## src/rtl/serial_subtractor_if.sv

```systemverilog
// Operand/result handshake bundle for the bit-serial subtractor.
// The master drives operands and result-ready; the slave returns the result.
interface serial_subtractor_if #(
  parameter int WIDTH = 4
);
  logic             in_valid;
  logic             in_ready;
  logic [WIDTH-1:0] a;
  logic [WIDTH-1:0] b;
  logic             bin;
  logic             out_valid;
  logic             out_ready;
  logic [WIDTH-1:0] diff;
  logic             bout;
  logic             ovf;

  modport master (
    output in_valid, a, b, bin, out_ready,
    input  in_ready, out_valid, diff, bout, ovf
  );

  modport slave (
    input  in_valid, a, b, bin, out_ready,
    output in_ready, out_valid, diff, bout, ovf
  );
endinterface

```

## src/rtl/serial_subtractor.sv

```systemverilog
// Bit-serial a - b - bin, LSB first, through one full-adder cell; result valid WIDTH edges after accept.
// Accepts operands only when idle; holds the result in DONE until out_ready, stalling new operands.
module serial_subtractor #(
  parameter int WIDTH = 4
) (
  input  logic                clk,
  input  logic                rst_n,
  serial_subtractor_if.slave  bus
);

  localparam int CW = (WIDTH > 1) ? $clog2(WIDTH) : 1;

  typedef enum logic [1:0] {
    IDLE  = 2'd0,
    SHIFT = 2'd1,
    DONE  = 2'd2
  } state_t;

  state_t           state_q;
  state_t           state_d;
  logic             in_ready_c;
  logic             out_valid_c;

  // a_sr doubles as the result register: minuend bits leave at the LSB
  // while difference bits enter at the MSB.
  logic [WIDTH-1:0] a_sr;
  logic [WIDTH-1:0] b_sr;
  logic             c_q;
  logic [CW-1:0]    cnt;
  logic [WIDTH-1:0] diff_q;
  logic             bout_q;
  logic             ovf_q;

  logic             nb;
  logic             s;
  logic             c_next;
  logic             last;

  assign nb     = ~b_sr[0];
  assign s      = a_sr[0] ^ nb ^ c_q;
  assign c_next = (a_sr[0] & nb) | (a_sr[0] & c_q) | (nb & c_q);
  assign last   = (cnt == CW'(WIDTH - 1));

  always_ff @(posedge clk or negedge rst_n) begin
    if (!rst_n) begin
      state_q <= IDLE;
    end else begin
      state_q <= state_d;
    end
  end

  always_comb begin
    state_d     = state_q;
    in_ready_c  = 1'b0;
    out_valid_c = 1'b0;
    case (state_q)
      IDLE: begin
        in_ready_c = 1'b1;
        if (bus.in_valid) state_d = SHIFT;
      end
      SHIFT: begin
        if (last) state_d = DONE;
      end
      DONE: begin
        out_valid_c = 1'b1;
        if (bus.out_ready) state_d = IDLE;
      end
      default: state_d = IDLE;
    endcase
  end

  always_ff @(posedge clk or negedge rst_n) begin
    if (!rst_n) begin
      a_sr   <= '0;
      b_sr   <= '0;
      c_q    <= 1'b0;
      cnt    <= '0;
      diff_q <= '0;
      bout_q <= 1'b0;
      ovf_q  <= 1'b0;
    end else begin
      case (state_q)
        IDLE: begin
          if (bus.in_valid) begin
            a_sr <= bus.a;
            b_sr <= bus.b;
            c_q  <= ~bus.bin;
            cnt  <= '0;
          end
        end
        SHIFT: begin
          a_sr <= {s, a_sr[WIDTH-1:1]};
          b_sr <= {1'b0, b_sr[WIDTH-1:1]};
          c_q  <= c_next;
          cnt  <= cnt + CW'(1);
          // On the final bit a_sr[0]/b_sr[0] are the operand sign bits.
          if (last) begin
            diff_q <= {s, a_sr[WIDTH-1:1]};
            bout_q <= ~c_next;
            ovf_q  <= (a_sr[0] != b_sr[0]) && (s != a_sr[0]);
          end
        end
        default: ;
      endcase
    end
  end

  assign bus.in_ready  = in_ready_c;
  assign bus.out_valid = out_valid_c;
  assign bus.diff      = diff_q;
  assign bus.bout      = bout_q;
  assign bus.ovf       = ovf_q;

endmodule

```

## src/flat_wrapper.sv

```systemverilog
// flat-port wrapper written by rule: the top's interface ports become plain ports
module serial_subtractor_flat 
#(
  parameter int WIDTH = 4
)
  (clk, rst_n, bus_in_valid, bus_a, bus_b, bus_bin, bus_out_ready, bus_in_ready, bus_out_valid, bus_diff, bus_bout, bus_ovf);
  serial_subtractor_if #(.WIDTH(WIDTH)) bus_i ();
  input  logic clk;
  input  logic rst_n;
  input wire logic [$bits(bus_i.in_valid)-1:0] bus_in_valid;
  input wire logic [$bits(bus_i.a)-1:0] bus_a;
  input wire logic [$bits(bus_i.b)-1:0] bus_b;
  input wire logic [$bits(bus_i.bin)-1:0] bus_bin;
  input wire logic [$bits(bus_i.out_ready)-1:0] bus_out_ready;
  output wire logic [$bits(bus_i.in_ready)-1:0] bus_in_ready;
  output wire logic [$bits(bus_i.out_valid)-1:0] bus_out_valid;
  output wire logic [$bits(bus_i.diff)-1:0] bus_diff;
  output wire logic [$bits(bus_i.bout)-1:0] bus_bout;
  output wire logic [$bits(bus_i.ovf)-1:0] bus_ovf;
  assign bus_i.in_valid = bus_in_valid;
  assign bus_i.a = bus_a;
  assign bus_i.b = bus_b;
  assign bus_i.bin = bus_bin;
  assign bus_i.out_ready = bus_out_ready;
  assign bus_in_ready = bus_i.in_ready;
  assign bus_out_valid = bus_i.out_valid;
  assign bus_diff = bus_i.diff;
  assign bus_bout = bus_i.bout;
  assign bus_ovf = bus_i.ovf;
  serial_subtractor #(.WIDTH(WIDTH)) u_core (.clk(clk), .rst_n(rst_n), .bus(bus_i));
endmodule
```

## config.mk

```make
export PLATFORM = ihp-sg13g2
export DESIGN_NAME = serial_subtractor_flat
export DESIGN_NICKNAME = d
export VERILOG_FILES = /design/src/rtl/serial_subtractor_if.sv /design/src/rtl/serial_subtractor.sv /design/src/flat_wrapper.sv
export SDC_FILE = /design/constraint.sdc
export NUM_CORES = 1
export LEC_CHECK = 0
export BUFFER_PORTS_ARGS = -buffer_cell sg13g2_buf_2
export CORE_AREA = 20 20 83 86
export DETAILED_ROUTE_END_ITERATION = 16
export DIE_AREA = 0 0 103 106
export MAX_ROUTING_LAYER = Metal4
export PLACE_DENSITY = 0.66
export SLEW_MARGIN = 10
export SYNTH_ARGS = -nofsm -noshare
export SYNTH_HDL_FRONTEND = slang
export SYNTH_SLANG_ARGS = --single-unit
```

## constraint.sdc

```tcl
create_clock -name clk -period 1.12 [get_ports clk]
set_clock_uncertainty 0.15 [all_clocks]
set_input_delay 0.336 -clock clk [delete_from_list [all_inputs] [get_ports clk]]
set_output_delay 0.336 -clock clk [all_outputs]
set_load 0.01 [all_outputs]
```

==> results.sh, run 1 <==
export IMPL_io_buffers=20
export IMPL_grt_antenna_before_repair=0
export IMPL_num_rows=16
export IMPL_cts_tree="done"
export IMPL_synth_top_area_frac=0.551
export IMPL_route_detailed_drc=0
export IMPL_grt_max_degree=9
export IMPL_routedWlPerCell_um=26.5
export IMPL_cp_required_ns=0.63
export IMPL_cts_hold_buffers=0
export IMPL_ir_drop_mv=14.2
export IMPL_min_period_ns=1.11
export IMPL_grt_overflow=0
export IMPL_syn_area_um2=1690
export IMPL_cap_violations=0
export IMPL_max_clock_freq_mhz=903
export IMPL_tns_ns=0
export IMPL_die_area_um2=10900
export IMPL_area_growth_pct=15.0
export IMPL_setup_viol=0
export IMPL_rrSetupSlack_ns=0.08
export IMPL_hold_viol=0
export IMPL_synth_nets=101
export IMPL_grt_pass1_wl_mm=5.05
export IMPL_min_path_type="reg -> reg"
export IMPL_critPathLaunchType="flop"
export IMPL_path_class="reg -> out"
export IMPL_dpl_cell_area_um2=1860
export IMPL_die_height_um=106
export IMPL_fin_crit_sh=0.989
export IMPL_crit_path_end_kind="output pin"
export IMPL_endpoint="bus_in_ready"
export IMPL_first_iter_violations=45
export IMPL_drt_vias_per_instance=6.29
export IMPL_io_pins=21
export IMPL_cts_buffer_depth=2
export IMPL_cts_made_buffers=5
export IMPL_powerDensity_nw_per_um2=1350
export IMPL_insertion_delay_ns=0.19
export IMPL_numPlacedInstances=111
export IMPL_yosys_warnings=1
export IMPL_final_area_um2=1950
export IMPL_ant_nets=0
export IMPL_core_area_um2=3770
export IMPL_hpwl_mm=2.38
export IMPL_crit_arrival_ns=0.62
export IMPL_finalMaxSlewViolations=0
export IMPL_routabilityCongestion=0.620
export IMPL_grt_pass1_vias=793
export IMPL_timing_rr_end="u_core.bus.diff[2]$_DFFE_PN0P_"
export IMPL_p_leak_nw=124
export IMPL_path_max_fanout=5
export IMPL_wl_mm=3.13
export IMPL_die_w_um=103
export IMPL_avgSynthCellArea_um2=19.2
export IMPL_maxSlewHeadroom=0.935
export IMPL_ys_top_cells_by_area="dfrbpq_1 (55%), a22oi_1 (7.7%), mux2_1 (7.5%), o21ai_1 (5.9%), buf_8 (4.2%)"
export IMPL_reg2reg_depth=3
export IMPL_outcome="complete, no violations"
export IMPL_total_power_mw=2.63
export IMPL_drv_fanout=0
export IMPL_synth_seq_cells=19
export IMPL_synth_seq_area_share=0.551
export IMPL_synth_largest_area_cell="dfrbpq_1"
export IMPL_rsz0062_at_grt="true"
export IMPL_track_usage=0.0616
export IMPL_netlist_instances=88
export IMPL_root_buffer="buf_2"
export IMPL_instances_no_fill=118
export IMPL_drive_gt1_frac=0.288
export IMPL_worstMarginPinSlew_ns=0.162
export IMPL_clk_pin_slew_ns=0.06
export IMPL_drtPass1Iterations=4
export IMPL_fin_nets=132
export IMPL_diodes=0
export IMPL_vias=742
export IMPL_crit_start="u_core.state_q[1]$_DFFE_PN0P_"
export IMPL_ys_types=19
export IMPL_taps=0
export IMPL_worstReg2RegStart="u_core.state_q[0]$_DFFE_PN0P_"
export IMPL_cts_max_level=2
export IMPL_numClockSinks=19
export IMPL_initial_utilization=0.448
==> layer usage <==
| metal | up-vias | wire length [um] | global-route usage |
|---|---|---|---|
| Metal5 | - | 0 | - |
| Metal4 | 0 | 62 | 0 |
| Metal3 | 12 | 1380 | 0.0665 |
| Metal2 | 341 | 1680 | 0.116 |
| Metal1 | 389 | - | - |
==> layout make-up <==
class	instances	area, um^2
Sequential cell	19	933
Inverter	5	27.2
Multi-Input combinational cell	59	657
Fill cell	217	1830
Clock buffer	5	45.4
Timing Repair Buffer	29	278
Clock inverter	1	5.44
==> power breakdown <==
group / switching [mW] / internal (mW)
Combinational: 0.403 / 0.450
Clock: 0.147 / 0.0915
Sequential: 0.179 / 1.36
==> worst max-delay path: stages, from the launching register on <==
cell,delay (ns)
dfrbpq_2,0.21
buf_8,0.08
nor2_2,0.05
buf_2,0.09
==> flip-flops by register name, summed over array words and instances (netlist names) <==
name,count
u_core.state_q,2
u_core.bus.ovf,1
u_core.b_sr,4
u_core.bus.bout,1
u_core.bus.diff,4
u_core.a_sr,4
u_core.cnt,2
u_core.c_q,1
==> placed cells by master, fill, tap and decap left out, types with 4 or more instances in the layout <==
cell      instances
mux2_1            7
o21ai_1          11
a21oi_1           5
inv_1             6
nand2b_1          4
buf_2            25
buf_1             6
a22oi_1          12
dfrbpq_1         18
==> through the flow <==
step | hold WS (ns) | setup WS (ns) | utilization
after floorplan | 0.130 | 0.105 | -
after global placement | 0.130 | 0.0740 | 0.493
after detailed placement | 0.126 | 0.0387 | 0.493
after CTS | 0.145 | 0.00886 | 0.513
after global routing | 0.160 | -0.0368 | 0.515
final | 0.141 | 0.0126 | 0.515
==> synth_stat cells <==
| library cell | count |
|---|---|
| a21oi_1 | 5 |
| a221oi_1 | 2 |
| a22oi_1 | 12 |
| and2_1 | 4 |
| buf_1 | 2 |
| buf_8 | 3 |
| dfrbpq_1 | 19 |
| inv_1 | 5 |
| mux2_1 | 7 |
| nand2_1 | 2 |
| nand2b_1 | 4 |
| nand3b_1 | 1 |
| nor2_1 | 2 |
| nor2b_1 | 2 |
| nor2b_2 | 2 |
| nor4_1 | 1 |
| o21ai_1 | 11 |
| or2_1 | 2 |
| xnor2_1 | 2 |
==> logic make-up (layout without fill, tap and decap cells) <==
family / after synthesis / after routing / synth area share
buf+inv: 10 / 40 / 0.0665
xor+xnor: 2 / 2 / 0.0172
simple gates: 20 / 20 / 0.111
compound gates: 30 / 30 / 0.180
flops: 19 / 19 / 0.551
mux: 7 / 7 / 0.0751
==> how the worst min path moves through the flow <==
stage	start	end	slack [ns]	depth (start not counted)
final	u_core.bus.diff[3]$_DFFE_PN0P_	u_core.bus.diff[3]$_DFFE_PN0P_	0.14	2
after global placement	u_core.bus.diff[3]$_DFFE_PN0P_	u_core.bus.diff[3]$_DFFE_PN0P_	0.13	2
after detailed placement	u_core.bus.diff[3]$_DFFE_PN0P_	u_core.bus.diff[3]$_DFFE_PN0P_	0.13	2
after global routing	u_core.bus.diff[3]$_DFFE_PN0P_	u_core.bus.diff[3]$_DFFE_PN0P_	0.16	2
after floorplan	u_core.b_sr[3]$_DFFE_PN0P_	u_core.b_sr[3]$_DFFE_PN0P_	0.13	2
after CTS	u_core.bus.diff[3]$_DFFE_PN0P_	u_core.bus.diff[3]$_DFFE_PN0P_	0.14	2
==> what timing repair did <==
action / 4_1_cts / 5_1_grt
setup buffers: 1 / 1
gates cloned: 0 / 0
setup endpoints to repair: 2 / 7
gates resized for setup: 5 / 1
No activity file was read; power rests on OpenSTA's default activity.
==> run 2: changes to the inputs <==
--- a/config.mk
+++ b/config.mk
@@ -5,10 +5,11 @@
 export SDC_FILE = /design/constraint.sdc
 export NUM_CORES = 1
 export LEC_CHECK = 0
+export ABC_AREA = 1
 export BUFFER_PORTS_ARGS = -buffer_cell sg13g2_buf_2
-export CORE_AREA = 20 20 83 86
+export CORE_AREA = 24 24 87 90
 export DETAILED_ROUTE_END_ITERATION = 16
-export DIE_AREA = 0 0 103 106
+export DIE_AREA = 0 0 111 114
 export MAX_ROUTING_LAYER = Metal4
 export PLACE_DENSITY = 0.66
 export SLEW_MARGIN = 10
==> run 2 against run 1 <==
Against the previous run:
- utilization grew 0.56 points
- via count grew 4.0%
- critical endpoint is now bus_out_valid
- wire length shrank 3.5%
- global-route usage shrank 1.1 points
- critical path type unchanged
- critical path depth is the same
- first-iteration DRC count shrank 11%
- sequential share of layout area shrank 0.79 points
- count of clock-buffer cells in the layout is the same
- maximum frequency grew 2.9%
- worst hold slack gained 0.0021 ns
==> results.sh, run 2 <==
export IMPL_netlist_instances=109
export IMPL_synth_seq_cells=19
export IMPL_vias=772
export IMPL_root_buffer="buf_2"
export IMPL_drtPass1Iterations=4
export IMPL_taps=0
export IMPL_io_pins=21
export IMPL_max_clock_freq_mhz=929
export IMPL_timing_rr_end="u_core.bus.bout$_DFFE_PN0P_"
export IMPL_grt_overflow=0
export IMPL_layout_common_cells="buf_2 (28), nand2_1 (26), dfrbpq_1 (17)"
export IMPL_first_iter_violations=40
export IMPL_worstHoldEndpoint="u_core.bus.diff[0]$_DFFE_PN0P_"
export IMPL_min_path_type="reg -> reg"
export IMPL_fin_crit_sh=0.961
export IMPL_worstMarginPinSlew_ns=0.182
export IMPL_cap_violations=0
export IMPL_cts_max_level=2
export IMPL_hold_viol=0
export IMPL_core_area_um2=3800
export IMPL_route_detailed_drc=0
export IMPL_setup_viol=0
export IMPL_instances_no_fill=143
export IMPL_grt_max_degree=9
export IMPL_crit_arrival_ns=0.59
export IMPL_fin_nets=157
export IMPL_ys_types=19
export IMPL_synth_seq_area_share=0.554
export IMPL_rrSetupSlack_ns=0.07
export IMPL_ys_top_cells_by_count="nand2_1 (26), dfrbpq_1 (19), inv_1 (14), o21ai_1 (14)"
export IMPL_rsz0062_at_grt="true"
export IMPL_syn_area_um2=1680
export IMPL_synth_ff_type="dfrbpq_1"
export IMPL_io_buffers=20
export IMPL_worstReg2RegStart="u_core.state_q[1]$_DFFE_PN0P_"
export IMPL_p_leak_nw=122
export IMPL_crit_path_end_kind="output pin"
export IMPL_routabilityCongestion=0.591
export IMPL_insertion_delay_ns=0.19
export IMPL_die_height_um=114
export IMPL_holdPathStages=2
export IMPL_track_usage=0.0502
export IMPL_die_w_um=111
export IMPL_wl_metal4_um=9
export IMPL_synth_largest_area_cell="dfrbpq_1"
export IMPL_path_class="reg -> out"
export IMPL_yosys_warnings=1
export IMPL_routedWlPerCell_um=21.1
export IMPL_cp_required_ns=0.63
export IMPL_cts_buffer_depth=2
export IMPL_top_layer_used="Metal4"
export IMPL_initial_utilization=0.442
export IMPL_layout_commonest_cell="buf_2"
export IMPL_drt_vias_per_instance=5.40
export IMPL_die_area_um2=12700
export IMPL_ys_top_cells_by_area="dfrbpq_1 (55%), nand2_1 (11%), o21ai_1 (7.6%), inv_1 (4.5%), a21oi_1 (4.3%)"
export IMPL_ir_drop_mv=8.60
export IMPL_hpwl_mm=2.43
export IMPL_tns_ns=0
export IMPL_num_rows=16
export IMPL_hold_start="u_core.bus.diff[0]$_DFFE_PN0P_"
export IMPL_numPlacedInstances=135
export IMPL_slowest_stage="dfrbpq_2"
export IMPL_min_period_ns=1.08
export IMPL_diodes=0
export IMPL_drv_fanout=0
export IMPL_crit_start="u_core.state_q[1]$_DFFE_PN0P_"
export IMPL_wl_mm=3.02
export IMPL_grt_antenna_before_repair=0
export IMPL_reg2reg_depth=5
export IMPL_outcome="complete, no violations"
export IMPL_synth_nets=122
export IMPL_numClockSinks=19
export IMPL_cts_tree="done"
export IMPL_drive_gt1_frac=0.273
export IMPL_powerDensity_nw_per_um2=1360
export IMPL_yosysMostFrequentCell="nand2_1"
export IMPL_synth_top_area_frac=0.554
export IMPL_area_growth_pct=17.9
export IMPL_wl_metal3_mm=1.36
export IMPL_cts_made_buffers=5
export IMPL_path_max_fanout=3
export IMPL_grt_pass1_vias=797
export IMPL_maxSlewHeadroom=0.927
export IMPL_holdWs_ns=0.143
export IMPL_critPathLaunchType="flop"
export IMPL_clk_pin_slew_ns=0.06
export IMPL_ant_nets=0
export IMPL_grt_pass1_wl_mm=4.87
export IMPL_crit_chain="inv_4, nor2_2, buf_2"
export IMPL_finalMaxSlewViolations=0
export IMPL_cp_slowest_stage_delay_ns=0.22
export IMPL_route_layer_metal2_wl_mm=1.65
export IMPL_avgSynthCellArea_um2=15.4
[run 2: cell count changes after synthesis, moves of 3 or more]
cell     delta
a21oi_1     +3
a22oi_1    -11
and2_1      -4
inv_1       +9
mux2_1      -6
nand2_1    +24
nand3_1     +6
nor2_1      +6
o21ai_1     +3
[run 2: timing repair]
action,4_1_cts,5_1_grt
hold buffers,0,0
endpoints found under the setup margin,2,2
setup buffers,0,2
resized for setup,4,2
[run 2: stage by stage]
| step | utilization | cell area (um^2) | worst slack (ns) | power [mW] |
|---|---|---|---|---|
| after floorplan | - | 1680 | 0.0733 | 2.15 |
| after global placement | 0.500 | 1900 | 0.0239 | 2.42 |
| after detailed placement | 0.500 | 1900 | 0.00745 | 2.45 |
| after CTS | 0.516 | 1960 | -0.000530 | 2.70 |
| after global routing | 0.521 | 1980 | -0.0264 | 2.91 |
| final | 0.521 | 1980 | 0.0439 | 2.70 |
[run 2: power by group]
part	internal (mW)	switching [mW]	total, mW
combinational	0.399	0.560	0.958
clock	0.0914	0.144	0.235
sequential	1.38	0.128	1.51
total	1.87	0.831	2.70
[run 2: worst max-delay path by stage]
stage                                 endpoint  slack (ns)  depth (start not counted)
floorplan           u_core.b_sr[2]$_DFFE_PN0P_        0.07                          5
global placement    u_core.b_sr[0]$_DFFE_PN0P_        0.02                          6
detailed placement      u_core.c_q$_DFFE_PN0P_       0.007                          6
CTS                              bus_out_valid     -0.0005                          3
global route                     bus_out_valid       -0.03                          3
finish                           bus_out_valid        0.04                          3
[run 2: cell type report]
class	instances	area, um^2
clock buffer	5	45.4
fill	234	1820
multi-input combinational	71	615
inverter	16	99.8
sequential	19	934
timing repair buffer	31	281
clock inverter	1	5.44
[run 2: critical path, delay by kind of cell (launching register included)]
| family | cells | cell delay [ns] |
|---|---|---|
| flops | 1 | 0.22 |
| buf+inv | 2 | 0.13 |
| simple gates | 1 | 0.05 |
[run 2: layer usage]
layer   global-route usage  up-vias
Metal1                   -      427
Metal4                   0        0
Metal3              0.0577        4
Metal2              0.0902      341
Metal5                   -        -
[run 2: cells by family after synthesis]
logic type,count (synthesis),synth area share
and+or+nand+nor,46,0.217
muxes,1,0.0108
AOI/OAI and AO/OA,23,0.125
DFF,19,0.554
xor gates and xnor gates,1,0.00864
buffers and inverters,19,0.0842
==> run 3: changes to the inputs <==
--- a/config.mk
+++ b/config.mk
@@ -5,13 +5,13 @@
 export SDC_FILE = /design/constraint.sdc
 export NUM_CORES = 1
 export LEC_CHECK = 0
-export ABC_AREA = 1
 export BUFFER_PORTS_ARGS = -buffer_cell sg13g2_buf_2
 export CORE_AREA = 24 24 87 90
 export DETAILED_ROUTE_END_ITERATION = 16
 export DIE_AREA = 0 0 111 114
 export MAX_ROUTING_LAYER = Metal4
 export PLACE_DENSITY = 0.66
+export SKIP_LAST_GASP = 1
 export SLEW_MARGIN = 10
 export SYNTH_ARGS = -nofsm -noshare
 export SYNTH_HDL_FRONTEND = slang
==> run 3 against run 2 <==
Against the previous run:
- total power down 1.5%
- count of clock-buffer cells in the layout is the same
- wire length increased by 2.6%
- flip-flop and latch count unchanged
- sequential power is essentially flat
- largest cell class unchanged
- worst hold slack better by 0.0023 ns
- setup slack got worse by 0.011 ns
- utilization decreased by 0.38 points
==> results.sh, run 3 (same netlist as run 1, synthesis figures left out) <==
export IMPL_outcome="complete, no violations"
export IMPL_grt_pass1_wl_mm=4.94
export IMPL_drtPass1Iterations=4
export IMPL_min_path_type="reg -> reg"
export IMPL_grt_antenna_before_repair=0
export IMPL_route_layer_metal2_wl_mm=1.70
export IMPL_ant_nets=0
export IMPL_io_buffers=20
export IMPL_crit_arrival_ns=0.60
export IMPL_rsz0062_at_grt="true"
export IMPL_final_fill_count=231
export IMPL_taps=0
export IMPL_max_clock_freq_mhz=920
export IMPL_hold_viol=0
export IMPL_die_area_um2=12700
export IMPL_io_pins=21
export IMPL_hpwl_mm=2.38
export IMPL_grt_pass1_vias=740
export IMPL_cts_max_level=2
export IMPL_cap_violations=0
export IMPL_fin_crit_sh=0.971
export IMPL_grt_max_degree=9
export IMPL_maxSlewHeadroom=0.931
export IMPL_cts_tree="done"
export IMPL_drv_fanout=0
export IMPL_path_max_fanout=3
export IMPL_worstMarginPinSlew_ns=0.173
export IMPL_path_class="reg -> out"
export IMPL_rrSetupSlack_ns=0.08
export IMPL_clk_pin_slew_ns=0.06
export IMPL_total_power_mw=2.66
export IMPL_vias=707
export IMPL_wl_metal4_um=34
export IMPL_layout_commonest_cell="buf_2"
export IMPL_diodes=0
export IMPL_wl_metal3_mm=1.36
export IMPL_dpl_cell_area_um2=1860
export IMPL_core_area_um2=3800
export IMPL_layout_common_cells="buf_2 (28), dfrbpq_1 (17), a22oi_1 (12)"
export IMPL_critPathLaunchType="flop"
export IMPL_drive_gt1_frac=0.311
export IMPL_drt_vias_per_instance=5.94
export IMPL_cts_hold_buffers=0
export IMPL_crit_path_end_kind="output pin"
export IMPL_cp_required_ns=0.63
export IMPL_routabilityCongestion=0.609
export IMPL_ir_drop_mv=6.14
export IMPL_final_area_um2=1970
export IMPL_p_leak_nw=122
export IMPL_insertion_delay_ns=0.19
export IMPL_finalMaxSlewViolations=0
export IMPL_initial_utilization=0.445
export IMPL_cts_made_buffers=5
export IMPL_first_iter_violations=91
export IMPL_route_detailed_drc=0
export IMPL_fin_nets=133
export IMPL_area_growth_pct=16.3
export IMPL_die_height_um=114
export IMPL_routedWlPerCell_um=26.0
export IMPL_powerDensity_nw_per_um2=1350
export IMPL_numClockSinks=19
export IMPL_cts_buffer_depth=2
export IMPL_grt_overflow=0
export IMPL_die_w_um=111
export IMPL_wl_mm=3.10
export IMPL_setup_viol=0
export IMPL_root_buffer="buf_2"
export IMPL_min_period_ns=1.09
export IMPL_num_rows=16
export IMPL_track_usage=0.0508
run 3: stage by stage:
stage          setup TNS [ns]  hold slack, ns   util  setup WS (ns)  instances
6_report                    0           0.145  0.517         0.0329        119
5_1_grt               -0.0383           0.168  0.517        -0.0328        119
4_1_cts              -0.00192           0.152  0.514       -0.00192        118
3_5_place_dp                0           0.132  0.489         0.0395        111
3_3_place_gp                0           0.132  0.489         0.0662        111
2_1_floorplan               0           0.130      -          0.105         88
run 3: worst max-delay path, cell delays in order (launching register included):
cell and delay, ns:
dfrbpq_2 0.21, buf_8 0.08, nor2_2 0.04, buf_2 0.08
run 3: cell type report:
class	count	area (um^2)	area share
Multi-Input combinational cell	59	655	0.333
Inverter	5	27.2	0.0138
Clock buffer	5	45.4	0.0231
Clock inverter	1	5.44	0.00277
Timing Repair Buffer	30	299	0.152
Sequential cell	19	934	0.475
run 3: power by group:
part	internal (mW)	switching [mW]
combinational	0.482	0.407
sequential	1.36	0.175
clock	0.0915	0.143
run 3: worst paths after layout:
kind	to	from	depth (start not counted)
min in group asynchronous	u_core.c_q$_DFFE_PN0P_	rst_n	1
setup / recovery	bus_in_ready	u_core.state_q[0]$_DFFE_PN0P_	3
hold / removal	u_core.bus.diff[3]$_DFFE_PN0P_	u_core.bus.diff[3]$_DFFE_PN0P_	2
max in group asynchronous	u_core.a_sr[1]$_DFFE_PN0P_	rst_n	2
setup reg to reg	u_core.a_sr[3]$_DFFE_PN0P_	u_core.state_q[0]$_DFFE_PN0P_	5
hold reg to reg	u_core.bus.diff[3]$_DFFE_PN0P_	u_core.bus.diff[3]$_DFFE_PN0P_	2
run 3: timing repair:
action	CTS	global route
setup buffers	1	1
endpoints found under the setup margin	2	4
pin swaps	0	1
resized for setup	7	2
run 3: metal layers:
layer   vias up  track usage  part of all wire
Metal2      309       0.0945              0.55
Metal1      391            -                 -
Metal5        -            -                 0
Metal4        0            0             0.011
Metal3        7       0.0560              0.44
